This run uses the IHP SG13G2 PDK with a modified .lib file. The gates' delay, capacitance and power values were changed, so the results differ from those of the original IHP SG13G2. The other PDK files (.lef, .gds, wire RC) are unchanged.

<file path="src/rtl/game_supervisor.sv">
// Multi-player snake play-state supervisor: gates frame ticks, latches death/win, keeps saturating scores.
// All outputs registered, 1-cycle latency, no backpressure; define GAME_AUTO_RESTART_EN for auto restart.
module game_supervisor #(
    parameter int PLAYERS     = 2,
    parameter int SCORE_W     = 8,
    parameter int WIN_SCORE   = 200,
    parameter int AUTO_FRAMES = 180
) (
    input  logic                       clk,
    input  logic                       rst_n,
    input  logic                       i_restart,
    input  logic                       i_pause,
    input  logic [PLAYERS-1:0]         i_start,
    input  logic                       i_vsync,
    input  logic [PLAYERS-1:0]         i_failure,
    input  logic [PLAYERS-1:0]         i_success,
    input  logic [PLAYERS-1:0]         i_eat,
    output logic [2:0]                 o_state,
    output logic                       o_frame_en,
    output logic                       o_game_rst_n,
    output logic [PLAYERS-1:0]         o_alive,
    output logic [PLAYERS-1:0]         o_winner,
    output logic [PLAYERS*SCORE_W-1:0] o_score,
    output logic                       o_fail_evt,
    output logic                       o_win_evt
);

    typedef enum logic [2:0] {
        ST_IDLE  = 3'd0,
        ST_RUN   = 3'd1,
        ST_PAUSE = 3'd2,
        ST_OVER  = 3'd3,
        ST_WIN   = 3'd4
    } state_t;

    localparam logic [SCORE_W:0] WIN_L = (SCORE_W+1)'(WIN_SCORE);

    state_t                         state_q, state_d;
    logic [PLAYERS-1:0]             alive_q, alive_d, winner_q, winner_d;
    logic [PLAYERS-1:0][SCORE_W-1:0] score_q, score_d, score_ev;
    logic [PLAYERS-1:0]             fail_v, succ_v, eat_v, alive_nx, win_set;
    logic                           frame_en_q, fail_evt_q, fail_evt_d, win_evt_q, win_evt_d;
    logic                           game_rst_n_q;
    logic                           auto_fire;
    logic                           restart;
    logic                           terminal;

    assign terminal = (state_q == ST_OVER) || (state_q == ST_WIN);

`ifdef GAME_AUTO_RESTART_EN
    localparam int CNT_W = $clog2(AUTO_FRAMES + 1);
    logic [CNT_W-1:0] auto_cnt_q;

    // Fires on the vsync that brings the count up to AUTO_FRAMES.
    assign auto_fire = terminal && i_vsync && (auto_cnt_q == CNT_W'(AUTO_FRAMES - 1));

    always_ff @(posedge clk) begin
        if (!rst_n || i_restart || auto_fire || !terminal) begin
            auto_cnt_q <= '0;
        end else if (i_vsync) begin
            auto_cnt_q <= auto_cnt_q + CNT_W'(1);
        end
    end
`else
    logic auto_unused;
    assign auto_unused = (AUTO_FRAMES > 0);
    assign auto_fire   = 1'b0;
`endif

    assign restart = !rst_n || i_restart || auto_fire;

    always_comb begin
        fail_v   = i_failure & alive_q;
        succ_v   = i_success & alive_q & ~fail_v;
        eat_v    = i_eat & alive_q & ~fail_v;
        alive_nx = alive_q & ~fail_v;
        win_set  = succ_v;
        score_ev = score_q;
        for (int p = 0; p < PLAYERS; p++) begin
            if (eat_v[p]) begin
                if (score_q[p] != '1) begin
                    score_ev[p] = score_q[p] + SCORE_W'(1);
                end
                if (({1'b0, score_q[p]} + (SCORE_W+1)'(1)) >= WIN_L) begin
                    win_set[p] = 1'b1;
                end
            end
        end
    end

    always_comb begin
        state_d    = state_q;
        alive_d    = alive_q;
        winner_d   = winner_q;
        score_d    = score_q;
        fail_evt_d = 1'b0;
        win_evt_d  = 1'b0;
        case (state_q)
            ST_IDLE: begin
                if (|i_start) begin
                    state_d = ST_RUN;
                end
            end
            ST_RUN, ST_PAUSE: begin
                alive_d = alive_nx;
                score_d = score_ev;
                // Win beats game over, which beats a pause toggle.
                if (|win_set) begin
                    winner_d  = win_set;
                    state_d   = ST_WIN;
                    win_evt_d = 1'b1;
                end else if (alive_nx == '0) begin
                    state_d    = ST_OVER;
                    fail_evt_d = 1'b1;
                end else if (i_pause) begin
                    state_d = (state_q == ST_RUN) ? ST_PAUSE : ST_RUN;
                end
            end
            default: begin
            end
        endcase
    end

    always_ff @(posedge clk) begin
        game_rst_n_q <= !restart;
        if (restart) begin
            state_q    <= ST_IDLE;
            alive_q    <= '1;
            winner_q   <= '0;
            score_q    <= '0;
            frame_en_q <= 1'b0;
            fail_evt_q <= 1'b0;
            win_evt_q  <= 1'b0;
        end else begin
            state_q    <= state_d;
            alive_q    <= alive_d;
            winner_q   <= winner_d;
            score_q    <= score_d;
            frame_en_q <= i_vsync && (state_q == ST_RUN);
            fail_evt_q <= fail_evt_d;
            win_evt_q  <= win_evt_d;
        end
    end

    assign o_state      = state_q;
    assign o_frame_en   = frame_en_q;
    assign o_game_rst_n = game_rst_n_q;
    assign o_alive      = alive_q;
    assign o_winner     = winner_q;
    assign o_score      = score_q;
    assign o_fail_evt   = fail_evt_q;
    assign o_win_evt    = win_evt_q;

endmodule
</file>
<file path="config.mk">
export PLATFORM = ihp-sg13g2
export DESIGN_NAME = game_supervisor
export DESIGN_NICKNAME = d
export VERILOG_FILES = /design/src/rtl/game_supervisor.sv
export SDC_FILE = /design/constraint.sdc
export NUM_CORES = 1
export LEC_CHECK = 0
export BUFFER_PORTS_ARGS = -buffer_cell sg13g2_buf_2
export CORE_MARGIN = 25
export CORE_UTILIZATION = 25
export CTS_CLUSTER_DIAMETER = 200
export CTS_CLUSTER_SIZE = 8
export DETAILED_ROUTE_END_ITERATION = 8
export GPL_ROUTABILITY_DRIVEN = 0
export LIB_FILES = /design/modified/sg13g2_stdcell_typ_1p20V_25C.lib
export PLACE_DENSITY = 0.52
export SLEW_MARGIN = 20
export SYNTH_ARGS = -nofsm -noshare
export SYNTH_HDL_FRONTEND = slang
export SYNTH_SLANG_ARGS = --single-unit
</file>
<file path="constraint.sdc">
create_clock -name clk -period 1.09 [get_ports clk]
set_input_delay 0.1635 -clock clk [delete_from_list [all_inputs] [get_ports clk]]
set_output_delay 0.1635 -clock clk [all_outputs]
set_load 0.05 [all_outputs]
</file>
<file path="ihp-sg13g2_excerpts/config.mk">
# From ihp-sg13g2/config.mk (excerpt)
# The design's config.mk overrides what is set with ?=.
export DONT_USE_CELLS += \
sg13g2_lgcp_1 \
sg13g2_sighold \
sg13g2_slgcp_1 \
sg13g2_dfrbp_2
export CORE_MARGIN ?= 17.5
export PLACE_DENSITY ?= 0.65
export MIN_ROUTING_LAYER    ?= Metal2
export MAX_ROUTING_LAYER    ?= Metal5
</file>
<file path="ihp-sg13g2_excerpts/tech.lef">
# From ihp-sg13g2/lef/sg13g2_tech.lef (excerpt)
LAYER Metal2
  TYPE ROUTING ;
  DIRECTION VERTICAL ;
  PITCH 0.48 ;
  WIDTH 0.20 ;
END Metal2
LAYER Metal3
  TYPE ROUTING ;
  DIRECTION HORIZONTAL ;
  PITCH 0.42 ;
  WIDTH 0.20 ;
END Metal3
LAYER Metal4
  TYPE ROUTING ;
  DIRECTION VERTICAL ;
  PITCH 0.48 ;
  WIDTH 0.20 ;
END Metal4
LAYER Metal5
  TYPE ROUTING ;
  DIRECTION HORIZONTAL ;
  PITCH 0.42 ;
  WIDTH 0.20 ;
END Metal5
# From ihp-sg13g2/lef/sg13g2_stdcell.lef (excerpt)
SITE CoreSite
  CLASS CORE ;
  SIZE 0.48 BY 3.78 ;
END CoreSite
</file>
<file path="ihp-sg13g2_excerpts/setRC.tcl">
# From ihp-sg13g2/setRC.tcl (excerpt)
# kohm/um and pF/um, for estimates until the routed wires are extracted.
set_layer_rc -layer Metal2 -resistance 2.53519E-03 -capacitance 1.69121E-04
set_layer_rc -layer Metal3 -resistance 1.54329E-03 -capacitance 1.82832E-04
set_layer_rc -layer Metal4 -resistance 6.31424E-04 -capacitance 1.66454E-04
set_layer_rc -layer Metal5 -resistance 6.84051E-04 -capacitance 8.57431E-05
set_wire_rc -signal -resistance 2.07259E-03 -capacitance 1.73072E-04
set_wire_rc -clock -resistance 2.48603E-03 -capacitance 1.44812E-04
</file>
<file path="ihp-sg13g2_excerpts/modified/cells.lib">
/* modified .lib: these are not the original PDK's values */
/* Excerpt of the modified library that the flow read. Cells: for some kinds of gate, the type with
   the most instances after synthesis of the first run. It also covers part of the worst setup path
   after synthesis of the first run. Some of that path's arcs have their delay table, with only the
   index points near the path's slews and loads. Where several tables fit an arc's edges, the
   slowest sets its delay; tables that set no delay on this path are left out. The other tables are
   samples, cut to their first index points. Everything else is left out. */
/* /design/modified/sg13g2_stdcell_typ_1p20V_25C.lib (modified) */
library (sg13g2_stdcell_typ_1p20V_25C) {
  delay_model : table_lookup;
  capacitive_load_unit (1,pf);
  leakage_power_unit : "1pW";
  time_unit : "1ns";
  voltage_unit : "1V";
  input_threshold_pct_fall : 50;
  input_threshold_pct_rise : 50;
  nom_voltage : 1.2;
  output_threshold_pct_fall : 50;
  output_threshold_pct_rise : 50;
  slew_lower_threshold_pct_fall : 20;
  slew_lower_threshold_pct_rise : 20;
  slew_upper_threshold_pct_fall : 80;
  slew_upper_threshold_pct_rise : 80;
  power_lut_template (POWER_7x7ds1) {
    variable_1 : input_transition_time;
    variable_2 : total_output_net_capacitance;
  }
  lu_table_template (TIMING_DELAY_7x7ds1) {
    variable_1 : input_net_transition;
    variable_2 : total_output_net_capacitance;
  }
  power_lut_template (passive_POWER_7x1ds1) {
    variable_1 : input_transition_time;
  }
  cell (sg13g2_a21oi_1) {
    area : 9.072;
    cell_leakage_power : 108.753;
    pin (Y) {
      direction : "output";
      function : "!((A1*A2)+B1)";
      max_capacitance : 0.3;
      timing () {
        related_pin : "A1";
        timing_sense : negative_unate;
        timing_type : combinational;
        cell_rise (TIMING_DELAY_7x7ds1) {
          index_1 ("0.0186, 0.0966, 0.174");
          index_2 ("0.001, 0.0234, 0.039");
          values ( \
            "0.0281461, 0.107222, 0.161242", \
            "0.0435887, 0.126697, 0.180971", \
            "0.052042, 0.143071, 0.198036" \
          );
        }
      }
      internal_power () {
        related_pin : "B1";
        rise_power (POWER_7x7ds1) {
          index_1 ("0.0186, 0.0966, 0.174");
          index_2 ("0.001, 0.0234, 0.039");
          values ( \
            "0.00280007, 0.00335874, 0.00330721", \
            "0.00272585, 0.00304801, 0.00310798", \
            "0.00291813, 0.00295243, 0.00302673" \
          );
        }
      }
    }
    pin (A1) {
      direction : "input";
      capacitance : 0.00397837;
    }
    pin (A2) {
      direction : "input";
      capacitance : 0.00402533;
    }
    pin (B1) {
      direction : "input";
      capacitance : 0.00379934;
    }
  }
  cell (sg13g2_and2_1) {
    area : 9.072;
    cell_leakage_power : 116.969;
    pin (X) {
      direction : "output";
      function : "(A*B)";
      max_capacitance : 0.3;
      timing () {
        related_pin : "A";
        timing_sense : positive_unate;
        timing_type : combinational;
        cell_rise (TIMING_DELAY_7x7ds1) {
          index_1 ("0.0186, 0.0966, 0.174");
          index_2 ("0.001, 0.0234");
          values ( \
            "0.0510491, 0.104013", \
            "0.0758351, 0.129549", \
            "0.0921005, 0.14645" \
          );
        }
      }
    }
    pin (A) {
      direction : "input";
      capacitance : 0.00330533;
    }
    pin (B) {
      direction : "input";
      capacitance : 0.00329696;
    }
  }
  cell (sg13g2_buf_1) {
    area : 7.2576;
    cell_leakage_power : 127.968;
    pin (X) {
      direction : "output";
      function : "A";
      max_capacitance : 0.3;
    }
    pin (A) {
      direction : "input";
      capacitance : 0.00239919;
    }
  }
  cell (sg13g2_buf_4) {
    area : 14.5152;
    pin (X) {
      direction : "output";
      function : "A";
      max_capacitance : 1.2;
      timing () {
        related_pin : "A";
        timing_sense : positive_unate;
        timing_type : combinational;
        cell_fall (TIMING_DELAY_7x7ds1) {
          index_1 ("0.0186, 0.0966, 0.174");
          index_2 ("0.001, 0.0936, 0.156");
          values ( \
            "0.063069, 0.127912, 0.16368", \
            "0.100844, 0.166706, 0.202631", \
            "0.12577, 0.193739, 0.229633" \
          );
        }
      }
    }
    pin (A) {
      direction : "input";
      capacitance : 0.00392428;
    }
  }
  cell (sg13g2_dfrbpq_1) {
    area : 48.9888;
    cell_leakage_power : 331.835;
    pin (Q) {
      direction : "output";
      function : "IQ";
      max_capacitance : 0.3;
      timing () {
        related_pin : "CLK";
        timing_sense : non_unate;
        timing_type : rising_edge;
        cell_rise (TIMING_DELAY_7x7ds1) {
          index_1 ("0.0186, 0.0966");
          index_2 ("0.0648, 0.108");
          values ( \
            "0.205413, 0.278333", \
            "0.228534, 0.301503" \
          );
        }
      }
    }
    pin (CLK) {
      direction : "input";
      capacitance : 0.00335131;
      internal_power () {
        rise_power (passive_POWER_7x1ds1) {
          index_1 ("0.0186, 0.0966");
          values ( \
            "0.0118201, 0.0114067" \
          );
        }
      }
    }
    pin (D) {
      direction : "input";
      capacitance : 0.00171774;
    }
    pin (RESET_B) {
      direction : "input";
      capacitance : 0.00615486;
    }
    ff (IQ,IQN) {
      clear : "RESET_B'";
      clocked_on : "CLK";
      next_state : "D";
    }
  }
  cell (sg13g2_inv_1) {
    area : 5.4432;
    cell_leakage_power : 37.8019;
    pin (Y) {
      direction : "output";
      function : "!(A)";
      max_capacitance : 0.3;
      timing () {
        related_pin : "A";
        timing_sense : negative_unate;
        timing_type : combinational;
        cell_rise (TIMING_DELAY_7x7ds1) {
          index_1 ("0.0186, 0.0966");
          index_2 ("0.001, 0.0234");
          values ( \
            "0.0125445, 0.0517871", \
            "0.0242984, 0.0777012" \
          );
        }
      }
    }
    pin (A) {
      direction : "input";
      capacitance : 0.00369901;
    }
  }
  cell (sg13g2_mux2_1) {
    area : 18.144;
    cell_leakage_power : 199.535;
    pin (X) {
      direction : "output";
      function : "(!S*A0)+(S*A1)";
      max_capacitance : 0.3;
      timing () {
        related_pin : "S";
        timing_sense : negative_unate;
        timing_type : combinational;
        when : "(A0 * !A1)";
        cell_fall (TIMING_DELAY_7x7ds1) {
          index_1 ("0.0186, 0.0966, 0.174");
          index_2 ("0.001, 0.0234, 0.039");
          values ( \
            "0.106727, 0.157607, 0.185424", \
            "0.132434, 0.183258, 0.211169", \
            "0.148815, 0.199548, 0.227574" \
          );
        }
      }
    }
    pin (A0) {
      direction : "input";
      capacitance : 0.00342008;
    }
    pin (A1) {
      direction : "input";
      capacitance : 0.00354807;
    }
    pin (S) {
      direction : "input";
      capacitance : 0.00621188;
    }
  }
  cell (sg13g2_nand2_1) {
    area : 7.2576;
    cell_leakage_power : 47.9349;
    pin (Y) {
      direction : "output";
      function : "!(A*B)";
      max_capacitance : 0.3;
      timing () {
        related_pin : "A";
        timing_sense : negative_unate;
        timing_type : combinational;
        cell_rise (TIMING_DELAY_7x7ds1) {
          index_1 ("0.0186, 0.0966, 0.174");
          index_2 ("0.001, 0.0234");
          values ( \
            "0.0152211, 0.0581964", \
            "0.0292828, 0.0867737", \
            "0.0363001, 0.109416" \
          );
        }
      }
    }
    pin (A) {
      direction : "input";
      capacitance : 0.0026262;
    }
    pin (B) {
      direction : "input";
      capacitance : 0.00271009;
    }
  }
  cell (sg13g2_nor3_1) {
    area : 9.072;
    cell_leakage_power : 74.1656;
    pin (Y) {
      direction : "output";
      function : "!(A+B+C)";
      max_capacitance : 0.3;
    }
    pin (A) {
      direction : "input";
      capacitance : 0.00397449;
    }
    pin (B) {
      direction : "input";
      capacitance : 0.00398938;
    }
    pin (C) {
      direction : "input";
      capacitance : 0.00382636;
    }
  }
  cell (sg13g2_nor4_2) {
    area : 21.7728;
    pin (Y) {
      direction : "output";
      function : "!(A+B+C+D)";
      max_capacitance : 0.6;
      timing () {
        related_pin : "C";
        timing_sense : negative_unate;
        timing_type : combinational;
        cell_rise (TIMING_DELAY_7x7ds1) {
          index_1 ("0.0186, 0.0966");
          index_2 ("0.001, 0.0468, 0.078");
          values ( \
            "0.0841704, 0.337186, 0.506872", \
            "0.105952, 0.361219, 0.531419" \
          );
        }
      }
    }
    pin (A) {
      direction : "input";
      capacitance : 0.00760172;
    }
    pin (B) {
      direction : "input";
      capacitance : 0.00754665;
    }
    pin (C) {
      direction : "input";
      capacitance : 0.00748712;
    }
    pin (D) {
      direction : "input";
      capacitance : 0.00730484;
    }
  }
  cell (sg13g2_o21ai_1) {
    area : 9.072;
    cell_leakage_power : 96.2464;
    pin (Y) {
      direction : "output";
      function : "!((A1+A2)*B1)";
      max_capacitance : 0.3;
      timing () {
        related_pin : "A1";
        timing_sense : negative_unate;
        timing_type : combinational;
        cell_rise (TIMING_DELAY_7x7ds1) {
          index_1 ("0.0186, 0.0966, 0.174");
          index_2 ("0.001, 0.0234, 0.039");
          values ( \
            "0.0487943, 0.163248, 0.241618", \
            "0.0696043, 0.186903, 0.265481", \
            "0.0831353, 0.207148, 0.286013" \
          );
        }
      }
      internal_power () {
        related_pin : "B1";
        rise_power (POWER_7x7ds1) {
          index_1 ("0.0186, 0.0966");
          index_2 ("0.001, 0.0234, 0.039");
          values ( \
            "0.00257195, 0.00335189, 0.00334031", \
            "0.00233903, 0.00299344, 0.00305262" \
          );
        }
      }
    }
    pin (A1) {
      direction : "input";
      capacitance : 0.00296696;
    }
    pin (A2) {
      direction : "input";
      capacitance : 0.00293973;
    }
    pin (B1) {
      direction : "input";
      capacitance : 0.00282447;
    }
  }
  cell (sg13g2_or3_1) {
    area : 12.7008;
    pin (X) {
      direction : "output";
      function : "(A+B+C)";
      max_capacitance : 0.3;
      timing () {
        related_pin : "B";
        timing_sense : positive_unate;
        timing_type : combinational;
        cell_fall (TIMING_DELAY_7x7ds1) {
          index_1 ("0.0186, 0.0966, 0.174, 0.3294");
          index_2 ("0.001, 0.0234");
          values ( \
            "0.0871128, 0.138104", \
            "0.106265, 0.157438", \
            "0.120475, 0.172724", \
            "0.142219, 0.196731" \
          );
        }
      }
    }
    pin (A) {
      direction : "input";
      capacitance : 0.00298336;
    }
    pin (B) {
      direction : "input";
      capacitance : 0.00290677;
    }
    pin (C) {
      direction : "input";
      capacitance : 0.00276354;
    }
  }
  cell (sg13g2_or4_1) {
    area : 14.5152;
    cell_leakage_power : 101.769;
    pin (X) {
      direction : "output";
      function : "(A+B+C+D)";
      max_capacitance : 0.3;
    }
    pin (A) {
      direction : "input";
      capacitance : 0.00297603;
    }
    pin (B) {
      direction : "input";
      capacitance : 0.00287172;
    }
    pin (C) {
      direction : "input";
      capacitance : 0.00283405;
    }
    pin (D) {
      direction : "input";
      capacitance : 0.00273963;
    }
  }
  cell (sg13g2_tiehi) {
    area : 7.2576;
    cell_leakage_power : 49.3562;
    pin (L_HI) {
      direction : "output";
      function : "1";
    }
  }
  cell (sg13g2_xnor2_1) {
    area : 14.5152;
    cell_leakage_power : 210.348;
    pin (Y) {
      direction : "output";
      function : "!(A^B)";
      max_capacitance : 0.3;
      timing () {
        related_pin : "B";
        timing_sense : non_unate;
        timing_type : combinational;
        cell_fall (TIMING_DELAY_7x7ds1) {
          index_1 ("0.174, 0.3294");
          index_2 ("0.0234, 0.039, 0.0648");
          values ( \
            "0.141231, 0.18808, 0.262261", \
            "0.17666, 0.229234, 0.308409" \
          );
        }
      }
    }
    pin (A) {
      direction : "input";
      capacitance : 0.00500339;
    }
    pin (B) {
      direction : "input";
      capacitance : 0.0045286;
    }
  }
}
</file>
Results with the modified .lib:
==> Word level (Yosys, flattened, before mapping) <==
Index checks and enable logic that the tools add are counted.
Widths: inputs -> output; s select.
{ "totals": {"ff_bits": 27, "input_bits": 13, "output_inout_bits": 27, "wordCells": 57} }
{ "op_classes": {"n_addsub": 4, "magnitude_cmp": 2, "eq_ne": 6, "n_mux": 12, "bitwise_logic": 8, "n_reduce_logical": 16} }
{ "ops": {"columns": ["operator", "n"], "rows": [
  ["$add 8x1->9 const B", 2],
  ["$ge 9x8->1 const B", 2],
  ["$add 8x1->8 const B", 2],
  ["$ne 8x8->1 const B", 2],
  ["$and 2x2->2", 6],
  ["$mux 3", 4],
  ["$reduce_and 3->1", 3],
  ["$reduce_or 2->1", 4],
  ["$mux 1", 6],
  ["$pmux 3 s2", 1],
  ["$ne 4x4->1 const B", 1],
  ["$reduce_or 4->1", 1],
  ["$eq 3x1->1 const B", 1],
  ["$eq 3x2->1 const B", 1],
  ["$logic_not 3->1", 1],
  ["$logic_not 1->1", 2],
  ["$logic_not 2->1", 1],
  ["$mux 2", 1],
  ["$ne 2x2->1 const B", 1],
  ["$not 2->2", 1],
  ["$reduce_and 2->1", 1],
  ["$reduce_bool 2->1", 1],
  ["$logic_and 1x1->1", 1],
  ["$logic_or 1x1->1", 1],
  ["$not 1->1", 1]
]} }

==> Logic depth before layout (Yosys ltp) <==
Gate-level depths: netlist of the first run.
{ "depth": {"ltp_word": 8, "mapped_depth": 5, "mapped_depth_nobuf": 4} }

==> Least setup slack after synthesis of the first run <==
OpenSTA, ideal clock, no wires.
{ "synth_path": {"path_type": "flip-flop to flip-flop", "from": "register state_q[1] (netlist: o_state[1])", "to": "register score_q (netlist bit o_score[4])", "setup_ns": 0.073, "arrival_ns": 0.863, "required_ns": 1.017, "slack_ns": 0.154, "stages_incl_launch_ff": 6, "path_buffers": 1, "period_less_slack_ns": 0.936, "path_cell_list": "dfrbpq_1 xnor2_1 or3_1 buf_4 nor4_2 mux2_1"} }
{ "synth_between": {"elab_chain_cells": 3, "elab_cells_between_ends": 4, "classes_between": "eq/ne: 2; reduce/logical: 2"} }
{ "synth_lines": {"columns": ["item", "line", "source"], "rows": [
  ["start, declared", "38", "state_t state_q, state_d;"],
  ["start signal, assigned", "135", "state_q <= state_d;"],
  ["$eq 3x1->1 or $eq 3x2->1 (tied branches)", "98", "case (state_q)"],
  ["$reduce_or 2->1 (*)", "98", null],
  ["$reduce_and 3->1 (no line) (*)", null, null],
  ["end signal, assigned", "138", "score_q <= score_d;"],
  ["end, declared", "40", "logic [PLAYERS-1:0][SCORE_W-1:0] score_q, score_d, score_ev;"]
]} }
Every way passes the cells marked *; elsewhere a longest branch is shown, timed or not.
A chain may end at the register's enable or synchronous reset.

==> Final worst setup path of the first run <==
{ "layout_path": {"from": "register state_q[1] (netlist: o_state[1])", "to": "register score_q (netlist bit o_score[14])"} }
Same word-level chain as after synthesis.

==> Use of the excerpt's cells after synthesis of the first run <==
{ "synth_cell_usage": {"columns": ["cell", "n", "total_area_um2"], "rows": [
  ["dfrbpq_1", 27, 1322.7],
  ["inv_1", 15, 81.6],
  ["o21ai_1", 13, 117.9],
  ["a21oi_1", 11, 99.8],
  ["nor3_1", 11, 99.8],
  ["nand2_1", 10, 72.6],
  ["and2_1", 6, 54.4],
  ["buf_1", 5, 36.3],
  ["mux2_1", 4, 72.6],
  ["or4_1", 3, 43.5],
  ["or3_1", 3, 38.1],
  ["nor4_2", 2, 43.5],
  ["buf_4", 1, 14.5],
  ["xnor2_1", 1, 14.5],
  ["tiehi", 1, 7.3],
  ["other types (11)", 49, 528.0],
  ["total", 162, 2647.2]
]} }

==> Cell delays on the worst setup path before layout of the first run <==
OpenSTA, ideal clock, no wires.
{ "synth_launch": {"path_type": "flip-flop to flip-flop", "launch_clk_at_ns": 0.0000} }
{ "synth_arcs": {"columns": ["cell", "pins", "edge_in_out", "in_slew_ns", "output_load_pF", "cell_delay_ns"], "rows": [
  ["dfrbpq_1", "CLK->Q", "rise->rise", 0.0000, 0.0772, 0.2208],
  ["xnor2_1", "B->Y", "rise->fall", 0.1944, 0.0348, 0.1808],
  ["or3_1", "B->X", "fall->fall", 0.1556, 0.0038, 0.1235],
  ["buf_4", "A->X", "fall->fall", 0.0260, 0.0252, 0.0836],
  ["nor4_2", "C->Y", "fall->rise", 0.0346, 0.0063, 0.1178],
  ["mux2_1", "S->X", "rise->fall", 0.1087, 0.0017, 0.1366]
]} }
{ "synth_path_end": {"arrival_ns": 0.8631, "required_ns": 1.0171, "slack_ns": 0.1541} }

Results with the modified .lib:
==> results of run 1 <==
cell usage in the layout, fill, tap and decap left out:
master	count
nor2_1	11
buf_1	7
nor4_1	6
buf_2	40
or3_1	3
nor4_2	2
nand2b_1	5
or4_1	3
dfrbpq_1	27
and2_1	6
a221oi_1	3
nand2_1	10
buf_4	5
nand3b_1	4
and4_1	4
and3_1	1
inv_1	16
mux2_1	4
xnor2_1	1
nand3_1	6
a21oi_1	11
tiehi	27
nor3_1	11
a21o_1	5
o21ai_1	13
nor3_2	2
nand4_1	2
per-layer routing:
layer / global-route usage [%] / up-vias / share of wire, %
Metal5: 0 / - / 0
Metal4: 0 / 0 / 0.31
Metal3: 5.64 / 6 / 47
Metal2: 8.70 / 587 / 53
Metal1: - / 718 / -
per-stage QoR:
step	util (%)	hold slack (ns)	setup slack [ns]	instance area (µm²)	total power, mW
2_1_floorplan	-	0.228	0.154	2840	1.55
3_3_place_gp	31.8	0.190	0.215	3200	1.61
3_5_place_dp	31.8	0.196	0.208	3200	1.61
4_1_cts	32.6	0.0758	0.217	3280	2.17
5_1_grt	32.6	0.0638	0.135	3280	2.23
6_report	32.6	0.0813	0.218	3280	2.16
kinds of logic (layout without fill, tap and decap cells):
logic type             Yosys count  count (layout)  synth area share [%]
AND/OR/NAND/NOR                 76              76                  29.2
AO/OA/AOI/OAI                   32              32                  12.3
flip-flops                      27              27                  50.0
buffers and inverters           21              68                  5.00
multiplexers                     4               4                  2.74
other                            1              27                 0.274
XOR/XNOR                         1               1                 0.548
worst min-delay path by stage:
stage / start / endpoint / slack, ns
after floorplan: i_vsync / o_frame_en / 0.23
after global placement: o_score[10] / o_score[10] / 0.19
after detailed placement: o_score[10] / o_score[10] / 0.20
after CTS: i_vsync / o_frame_en / 0.08
after global routing: i_vsync / o_frame_en / 0.06
final: i_vsync / o_frame_en / 0.08
tightest hold or removal path, stage by stage:
cell and delay, ns:
buf_2 0.06, inv_1 0.02, nor4_1 0.03
Yosys cell counts (all sizes together):
| cell | number | area (µm²) |
|---|---|---|
| mux2 | 4 | 72.6 |
| nand4 | 2 | 21.8 |
| nor2 | 11 | 79.8 |
| nor3 | 13 | 132 |
| a21oi | 11 | 99.8 |
| tiehi | 1 | 7.26 |
| a21o | 5 | 63.5 |
| nor4 | 8 | 109 |
| and2 | 6 | 54.4 |
| or3 | 3 | 38.1 |
| buf | 6 | 50.8 |
| nand3b | 4 | 50.8 |
| inv | 15 | 81.6 |
| o21ai | 13 | 118 |
| and4 | 4 | 58.1 |
| nand2 | 10 | 72.6 |
| a221oi | 3 | 43.5 |
| xnor2 | 1 | 14.5 |
| nand2b | 5 | 45.4 |
| dfrbpq | 27 | 1320 |
| nand3 | 6 | 54.4 |
| and3 | 1 | 12.7 |
| or4 | 3 | 43.5 |
registers in the layout (all words and copies together), names as in the netlist:
signal        count
o_game_rst_n      1
o_frame_en        1
o_score          16
o_win_evt         1
o_fail_evt        1
o_alive           2
o_state           3
o_winner          2
power by group through the flow:
stage | Clock, mW | Sequential [mW] | Combinational [mW]
2_1_floorplan | 0 | 1.47 | 0.0773
3_3_place_gp | 0 | 1.46 | 0.153
3_5_place_dp | 0 | 1.46 | 0.154
4_1_cts | 0.587 | 1.43 | 0.154
5_1_grt | 0.630 | 1.43 | 0.170
6_report | 0.567 | 1.43 | 0.154
cell type report:
class | count | area [µm²] | share of cell area, %
Clock inverter | 1 | 5.44 | 0.166
Inverter | 15 | 81.6 | 2.49
Clock buffer | 5 | 72.6 | 2.21
Sequential cell | 27 | 1320 | 40.4
Timing Repair Buffer | 47 | 414 | 12.6
Tie cell | 27 | 196 | 5.98
Multi-Input combinational cell | 113 | 1180 | 36.2
==> impl_summary.md, run 1 <==
Outcome
The flow ran to the end, and the final reports show no timing, DRC or antenna violations.

Power
Net switching is between 15 and 20% of the power. Summed over all nets, the switching power comes to ~0.34 mW. The leakage component of the power is roughly 360 nW. For this design the ratio of total power to cell area is about 660 nW/µm². The proportion of power drawn by combinational gates is 7.1%.

The internal power of the cells is between 1.5 and 2 mW. Across the VDD grid, the largest voltage drop is between 4 and 5 mV. The clock share of power is between 20% and 30%. The share of total power dissipated in sequential elements is between 60% and 70%.

STA
In the finished design, the share of the clock period the worst path needs comes to approximately four fifths. The hold violation count in the final report was 0. The minimum period implied by the final worst setup slack is a little under 0.9 ns. Setup repair after global routing left no endpoint under its margin. The max-slew violation count is 0. After routing, the total negative slack on setup checks comes to 0 ns. Headroom to the max-slew limit came out at 90.0%. The worst setup skew after layout is about 0.0021 ns. At the pin with the least slew margin, the transition time is around 0.25 ns. The maximum frequency from static timing analysis is approximately 1.1 GHz. Setup violations remaining at the end of the flow were counted as 0.

The max-fanout violation count came to 0.

Drt
For this run, design rule violations remaining after detail routing come to 0. For this run, the detailed router's first-pass iteration total came to 5. Detailed routing inserted a total of roughly 1.3k vias. After the first detailed-routing iteration, the DRC count stood at 114. In the routed layout, each cell is associated on average with a via count of roughly 5.6.

After detailed routing, the Metal3 layer carries 2690 µm of wire. The amount of wire on Metal4 after detailed routing is about 18 µm. Dividing the detail-routed wire length by the instance count gives approximately 25 µm. The detailed router put a total of approximately 3000 µm of wire on Metal2. The final layout contains routed wiring with a total length of about 5800 µm. The count of nets left with antenna violations once routing finished came out at 0.

Clock network
The insertion delay to the later sink of the worst-skew pair is ~0.21 ns. Post-CTS timing repair inserted 0 buffers for setup. The number of instances resized during post-cts repair is 0. The number of hold buffers added after CTS was 0. The clock drives 27 sinks. The post-CTS clock slew at the launch and capture registers of the worst setup and hold paths is 0.06 ns. The longest clock path from root to sink contains 2 buffers.

The CTS buffer count is 5. The root buffer cell chosen for the clock tree is buf_4. TritonCTS built the clock tree. The H-tree generated during clock tree synthesis spans 2 levels.

Worst setup path
Together, buffers and inverters on the worst path number 1. The sort of element at the end of the critical path is a flip-flop. The worst register-to-register path has a setup slack of roughly 0.22 ns.

In this run the critical register-to-register path is launched from o_state[1]. At the worst endpoint, the arrival time is 1.00 ns. The end point of the critical path is o_score[14]. The library cell contributing the largest single delay on the critical path is nor4_2. The required time at the endpoint of the critical path is 1.22 ns. The class of the most critical setup path is reg -> reg. The worst setup path is launched from a flip-flop. Along the worst path, the maximum fanout reaches 8.

On the worst path, the slowest cell contributes a delay of 0.20 ns. The endpoint of the worst-slack reg-to-reg timing path is o_score[14]. The launching element of the worst setup path is o_state[1]. For the worst flop-to-flop path, the logic depth is 5. The signal on the critical path passes through xnor2_1 > buf_1 > nor4_2 > a21oi_1 > nor3_1. Grouping stages by cell kind, the critical path spends the most delay in simple AND/OR/NAND/NOR gates. In this run the number of cells on the critical path is 5.

Yosys
The yosys synthesis warning count is 1. In this run, distinct cell masters in the synthesized netlist total 26. The register bit total from synthesis is 27.

The synthesized area per cell is between 15 and 20 µm². The area of the mapped netlist is roughly 2600 µm². The gate count after technology mapping is around 160. Sequential elements use around half of the synthesized area.

Final layout
Once layout is complete, the cells apart from fillers number between 200 and 250. In the final design database the tool counted 249 nets. The number of antenna diodes in the final layout is 0. The share of post-route cells with drive strength above 1 is a little over a fifth.

The area growth from synthesis to layout is 23.8%. The filler cells instantiated in the layout total around 690.

Placement
The number of port buffers is 39. The number of placed instances with taps included is around 230. The half-perimeter wire length after detailed placement is ~4700 µm.

Die
The floorplan step set the die width to roughly 150 µm. Once the floorplan was initialized, standard cells occupied 26.3% of the core. The number of rows in the core area is 26. During I/O placement, the number of pins put on the boundary was 40. The flow inserted 0 tap cells.

The core region is 10000 µm². The floorplan step defined a die boundary enclosing ~23000 µm². Measured along the y axis, the die boundary spans 153 µm.

Job
The number of violations of the max-capacitance limit is 0.

Global route
The initial antenna violation count is 0. The remaining global-route overflow is 0. Entering global routing, the biggest net connects 9 pins. The global-route wire length before repair is just over 9000 µm. The total routing usage reported by global routing is roughly 3.5%. The via count of the first global-routing pass is roughly 1.4k.

Min path
The type of the worst min-delay path is in -> reg. The worst hold path passes through 3 cells.
Note: power is estimated with default switching activity, not from simulation.
==> run 2: changes to the inputs <==
- PLACE_DENSITY: 0.52 -> 0.54
- clock period: 1.09 -> 0.8 ns (I/O delays scaled with it)
Results with the modified .lib:
==> run 2 against run 1 <==
  * Die area unchanged
  * Via count increased by 5.6%
  * Total power increased by 40%
  * Non-clock buffer count increased by 23
  * Setup slack got worse by 0.17 ns
  * Combinational power increased by 65%
  * Critical endpoint is now o_score[2]
  * Largest power group unchanged
==> impl_summary.md, run 2 (synthesized netlist as in run 1, its figures left out) <==
Final layout
The number of antenna diodes in the final layout is 0. The area growth from synthesis to layout is 34.9%. Of the cells placed in the final design, the portion with a size suffix greater than 1 is between 20% and 30%. The number of flip-flops under the largest register name is 16. The filler cells instantiated in the layout total about 700.

The finished layout holds 260 standard cells, fillers aside. Registers take about 1300 µm². The library cells used most frequently in the layout, excluding fill and tap cells, are buf_2, tiehi, buf_1, dfrbpq_1, inv_1. In the final layout, the multi-input gates occupy about 1200 µm². Leaving out fill and tap cells, the most frequent cell in the layout is buf_2. The count of nets after finishing is 272.

Worst setup path
The library cell contributing the largest single delay on the critical path is or3_2. The critical path is of the reg -> reg type. The kind of cell with the highest combined delay along the critical path is simple AND/OR/NAND/NOR gates. The required time at the endpoint of the critical path is 0.94 ns.

The highest fanout seen on the critical path is 6. STA puts the critical path data arrival time at around 0.9 ns. The startpoint identified for the worst register-to-register timing path is o_state[1]. The end point of the critical path is o_score[2]. The critical path goes through xnor2_1 > or3_2 > nor3_1 > mux2_1.

Counting cells, the worst reg-to-reg path comes to 4. The startpoint class of the critical path is a flip-flop. The launching element of the worst setup path is o_state[1].

The endpoint of the worst-slack reg-to-reg timing path is o_score[2]. The worst stage delay on the critical path is 0.18 ns. The critical path contains buffers and inverters numbering 0 combined. The sort of element at the end of the critical path is a flip-flop. Setup slack on the worst reg-to-reg path comes out at about 0.05 ns.

The depth of the critical timing path with buffers and inverters included is 4.

Die
The initial standard-cell utilization of the core is around a quarter. The floorplan core area is 10000 µm². The die height is 153 µm.

The chip width is about 150 µm. The initialized floorplan defines 26 standard-cell rows. The area of the die is ~23000 µm². The tap cell count is 0.

For this design the top-level I/O count stands at 40.

Global route
The first global-routing pass estimated around 8900 µm of wire. The initial antenna violation count is 0. The via count of the first global-routing pass came to ~1.4k. The total routing usage reported by global routing is 3.38%. Entering global routing, the biggest net connects 9 pins. For this run the aggregate overflow at the end of global routing stands at 0.

Drt
The amount of wire on Metal4 after detailed routing is 20 µm. The per-cell via count in the routed design is between 5 and 6. The wire length per cell is around 22 µm. The count of antenna-violating nets left after detailed routing is 0.

The initial detailed-routing violation count is 59. The routed wire length is 5830 µm. The post-detailed-route DRC marker count is 0. The detailed router put a total of ~3300 µm of wire on Metal2. The total vias in the final route is ~1.4k.

For this run, the detailed router's first-pass iteration total came to 4. In the detailed route, the total length drawn on Metal3 is 2490 µm.

STA
The max-slew violation count is 0. The hold violation count in the final report is 0. The routed design could run at a clock period as short as 0.749 ns. In this run the tightest slew margin relative to its limit is between 90 and 100%. The worst setup skew after layout is between 0.004 and 0.005 ns.

The worst setup slack after layout is 0.0507 ns. Setup violations remaining at the end of the flow were counted as 0. The final critical path takes up a little over nine tenths of the cycle.

The maximum frequency from static timing analysis is 1.33 GHz. Setup repair after global routing could not meet its margin everywhere. The actual slew at the worst max-slew pin is about 0.23 ns. The max-fanout violation count is 0.

Power
The worst ir drop on vdd is about 13 mV. The sequential fraction of design power is 64.6%. In this run the static leakage power is about 350 nW.

The power per standard cell area is about 850 nW/µm². The clock share of power is 27.0%. The internal portion of the total power is 2.56 mW. In this run switching power makes up approximately 15% of total power. In this run the power spent charging and discharging nets is approximately 0.46 mW. Of the total power, combinational logic draws around 8.4%.

Clock network
The clock tree buffer depth is 2. The CTS buffer count is 5. TritonCTS built the clock tree. The number of levels the H-tree was split into is 2. The cell chosen for the clock root is buf_4. The clock net in this run drives a total of 27 sinks. The post-CTS clock slew at the launch and capture registers of the worst setup and hold paths is approximately 0.06 ns. The clock reaches the later pin of the worst-skew pair after roughly 0.20 ns.

Placement
The number of placed instances with taps included is about 250. The setup slack at placement is -0.0239 ns. The number of port buffers is 39.

Once detailed placement completed, the half-perimeter wirelength came to between 4000 and 5000 µm.

Job
The number of violations of the max-capacitance limit is 0.

Min path
The type of the worst min-delay path is in -> reg.

Outcome
The flow ran to the end, and the final reports show no timing, DRC or antenna violations.
[run 2: timing repair]
item / in CTS / in global routing
endpoints found under the setup margin: 2 / 20
hold buffers: 0 / 0
setup buffers: 0 / 4
pin swaps: 0 / 10
gates resized for setup: 2 / 11
[run 2: how the worst min path moves through the flow]
stage / end / from / cells after the start / slack, ns
global placement: o_score[10] / o_score[10] / 2 / 0.19
detailed placement: o_alive[0] / o_alive[0] / 1 / 0.20
floorplan: o_frame_en / i_vsync / 2 / 0.18
global route: o_frame_en / i_vsync / 3 / 0.04
CTS: o_frame_en / i_vsync / 3 / 0.04
finish: o_frame_en / i_vsync / 3 / 0.05
[run 2: worst min-delay path: cells and delay by family]
kind                   cells  cell delay, ns
and+or+nand+nor            1            0.03
buffers and inverters      2            0.08
[run 2: final cells by class]
cell class	instances	area share, %
Inverter	15	2.29
Clock buffer	7	2.44
Multi-Input combinational cell	113	34.2
Sequential cell	27	37.2
Timing Repair Buffer	70	18.1
Tie cell	27	5.49
Clock inverter	1	0.152
[run 2: power groups by stage]
stage               Clock, mW  Sequential (mW)  Combinational [mW]
finish                  0.814             1.95               0.254
global route            0.889             1.95               0.277
CTS                     0.839             1.95               0.238
detailed placement          0             1.98               0.235
global placement            0             1.98               0.236
floorplan                   0             2.01               0.106
[run 2: layer usage]
layer	share of wire, %	track usage, %	vias up
Metal5	0	0	-
Metal2	57	8.43	611
Metal3	43	5.41	8
Metal1	-	-	765
Metal4	0.34	0	0
[run 2: through the flow]
| step | TNS (ns) | area [µm²] | hold slack, ns | util [%] | total power [mW] |
|---|---|---|---|---|---|
| after global routing | -0.0222 | 3570 | 0.0411 | 35.5 | 3.12 |
| after detailed placement | -0.0702 | 3360 | 0.195 | 33.4 | 2.22 |
| after CTS | 0 | 3460 | 0.0391 | 34.5 | 3.03 |
| after global placement | -0.0467 | 3360 | 0.190 | 33.4 | 2.22 |
| after floorplan | -0.230 | 2840 | 0.185 | - | 2.11 |
| final | 0 | 3570 | 0.0451 | 35.5 | 3.02 |
==> run 3: changes to the inputs <==
- PLACE_DENSITY: 0.54 -> 0.48
Results with the modified .lib:
==> run 3 against run 2 <==
  * Via count down 3.3%
  * Highest routed layer unchanged
  * Sequential share of layout area increased by 0.095 points
  * Register-to-register slack got worse by 0.02 ns
  * Largest power group unchanged
  * Largest cell class unchanged
  * Critical endpoint is now o_score[9]
==> impl_summary.md, run 3 (synthesized netlist as in run 1, its figures left out) <==
Outcome
The run finished with clean final reports.

Min path
The endpoint of the worst hold path is o_frame_en. The startpoint identified for the worst hold timing path is i_vsync. The type of the worst min-delay path is in -> reg. Counting instances, the worst hold path has a depth of 3.

Worst setup path
The critical path buffer and inverter count is 1. The worst stage delay on the critical path is around 0.22 ns. The signal on the critical path passes through buf_1 > nand4_1 > nor3_1 > nor3_1 > o21ai_1. The most numerous cell type found on the critical path is nor3_1.

The library cell contributing the largest single delay on the critical path is nor3_1. The class of the most critical setup path is reg -> reg. The startpoint class of the critical path is a flip-flop. The startpoint identified for the worst register-to-register timing path is o_score[12]. The flop-to-flop setup slack is about 0.033 ns. In this run the number of cells on the critical path is 5. In this run the worst path has a maximum fanout of 4. The depth of the worst register-to-register path is 5.

The sort of element at the end of the critical path is a flip-flop. The critical path's top delay family is simple AND/OR/NAND/NOR gates. The endpoint of the worst-slack reg-to-reg timing path is o_score[9]. For the worst setup path, the data required time is between 0.9 and 1 ns.

STA puts the critical path data arrival time at 0.90 ns.

STA
The minimum period implied by the final worst setup slack is between 0.7 and 0.8 ns. Setup repair after global routing could not meet its margin everywhere. The number of setup violations in the final report is 0. Across all hold checks on the routed design, the worst slack comes to 0.0500 ns. The hold violation count in the final report is 0.

The normalized max-slew margin is just over 90%. The max-slew violation count is 0. The max-fanout violation count is 0. The share of the cycle needed by the critical path after routing is between 90% and 100%. Based on the critical path, the design can be clocked at up to roughly 1.3 GHz. Between clock sinks in the finished design, the worst skew comes to 0.00741 ns. Setup slack on the critical path of the routed design comes to around 0.033 ns.

The actual slew at the worst max-slew pin is 0.234 ns.

Placement
The number of port buffers is 39. The setup slack at placement is approximately 0.0022 ns. The half-perimeter wire length after detailed placement is around 4700 µm.

Drt
The Metal3 layer wire length in the routed design is between 2000 and 3000 µm. For this block, the initial DRC count from the detailed router was 70. The amount of wire on Metal4 after detailed routing is approximately 20 µm. After detailed routing, the wire length on Metal2 is ~3400 µm. The per-cell via count in the routed design is approximately 5.2. The highest metal layer with signal wires is Metal4. Wires add up to slightly below 6000 µm.

The count of antenna-violating nets left after detailed routing is 0. In the routed design, unresolved DRC markers number 0. The total vias in the final route is around 1.3k. The first TritonRoute pass finished after 4 iterations. The wire length per cell is 23.1 µm.

Clock network
The cell chosen for the clock root is buf_4. The clock tree synthesis step divided the H-tree into 2 levels. The clock tree from TritonCTS is done. The insertion delay to the later sink of the worst-skew pair is 0.21 ns. The CTS buffer count is 5. The number of clock sinks seen by CTS is 27.

The post-CTS clock slew at the launch and capture registers of the worst setup and hold paths is about 0.060 ns. The clock tree buffer depth is 2. After clock tree synthesis, the flow added hold-fix buffers numbering 0.

Global route
The global-route wire length before repair is roughly 9100 µm. For this run, the total global-route usage over all layers was measured as under 10%. The initial antenna violation count is 0.

The remaining global-route overflow is 0. Entering global routing, the biggest net connects 9 pins. The via count of the first global-routing pass came to around 1.4k.

Final layout
0 antenna diodes ended up in the layout. The share of post-route cells with drive strength above 1 is between 20 and 30%. Compared with the post-synthesis result, the final layout area differs by 34.5%. Leaving out fill and tap cells, the most frequent cell in the layout is buf_2. In the final layout, flip-flops and latches occupy ~1300 µm². The library cells used most frequently in the layout, excluding fill and tap cells, are buf_2, tiehi, dfrbpq_1, buf_1, inv_1. Fill cells in the final layout number 686. The number of flip-flops under the largest register name is 16. The area of the multi-input gates is 1210 µm². At the end of the flow, the number of nets in the layout was between 200 and 300.

Die
The core region is 10000 µm². The floorplan step set the die width to around 150 µm. In this run the count of I/O pins placed on the die edge is 40. The initial standard-cell utilization of the core is roughly a quarter. Across the placement rows, the number of tap cells is 0.

The area of the die is around 23000 µm². The die height is about 150 µm. The initialized floorplan defines 26 standard-cell rows.

Power
IR analysis of the VDD net gives a maximum drop of about 9.6 mV. In this run the power density over the cells is around 840 nW/µm². In this run the static leakage power is 353 nW.

Job
Max-cap violations in this run came to 0.
[run 3: cell count changes in the layout (fill, tap and decap cells not counted), moves of 2 or more]
cell    previous run  this run
nor3_2             4         2
buf_2             39        42
buf_1             26        18
nor3_1             9        11
[run 3: area by class of cell]
| type | instances | area share, % |
|---|---|---|
| clock buffer | 5 | 2.04 |
| clock inverter | 1 | 0.153 |
| inverter | 15 | 2.29 |
| multi-input combinational | 113 | 33.9 |
| sequential | 27 | 37.3 |
| tie | 27 | 5.50 |
| timing repair buffer | 69 | 18.8 |
[run 3: through the flow]
stage | utilization, % | instances | setup TNS [ns] | total power [mW] | instance area (µm²)
floorplan | - | 188 | -0.230 | 2.11 | 2840
global placement | 33.5 | 248 | -0.00139 | 2.22 | 3370
detailed placement | 33.5 | 248 | 0 | 2.22 | 3370
CTS | 34.3 | 254 | 0 | 2.99 | 3450
global route | 35.4 | 257 | -0.0279 | 3.08 | 3560
finish | 35.4 | 257 | 0 | 2.98 | 3560
[run 3: how the worst max path moves through the flow]
stage	endpoint	start	slack (ns)
final	o_score[9]	o_score[12]	0.03
after global routing	o_score[10]	o_score[12]	-0.01
after CTS	o_state[1]	o_state[1]	0.002
after detailed placement	o_score[1]	i_failure[0]	0.002
after global placement	o_score[1]	i_failure[0]	-0.001
after floorplan	o_score[4]	o_state[1]	-0.06
[run 3: repair_timing]
action                                  4_1_cts  5_1_grt
pin swaps                                     0        5
setup buffers                                 0        3
resized for setup                             2       14
endpoints found under the hold margin         0        0
endpoints found under the setup margin        1       19
[run 3: worst register-to-register path: stages (launching register included)]
cell and delay, ns:
dfrbpq_1 0.14, buf_1 0.10, nand4_1 0.10, nor3_1 0.22, nor3_1 0.08, o21ai_1 0.07
[run 3: power breakdown]
part	internal (mW)	switching, mW	total [mW]
logic	0.127	0.129	0.256
registers	1.95	0.00527	1.95
clock network	0.435	0.335	0.770
[run 3: metal layers]
metal	vias to the layer above	GRT usage, %
Metal3	3	5.46
Metal5	-	0
Metal1	763	-
Metal2	573	8.87
Metal4	0	0
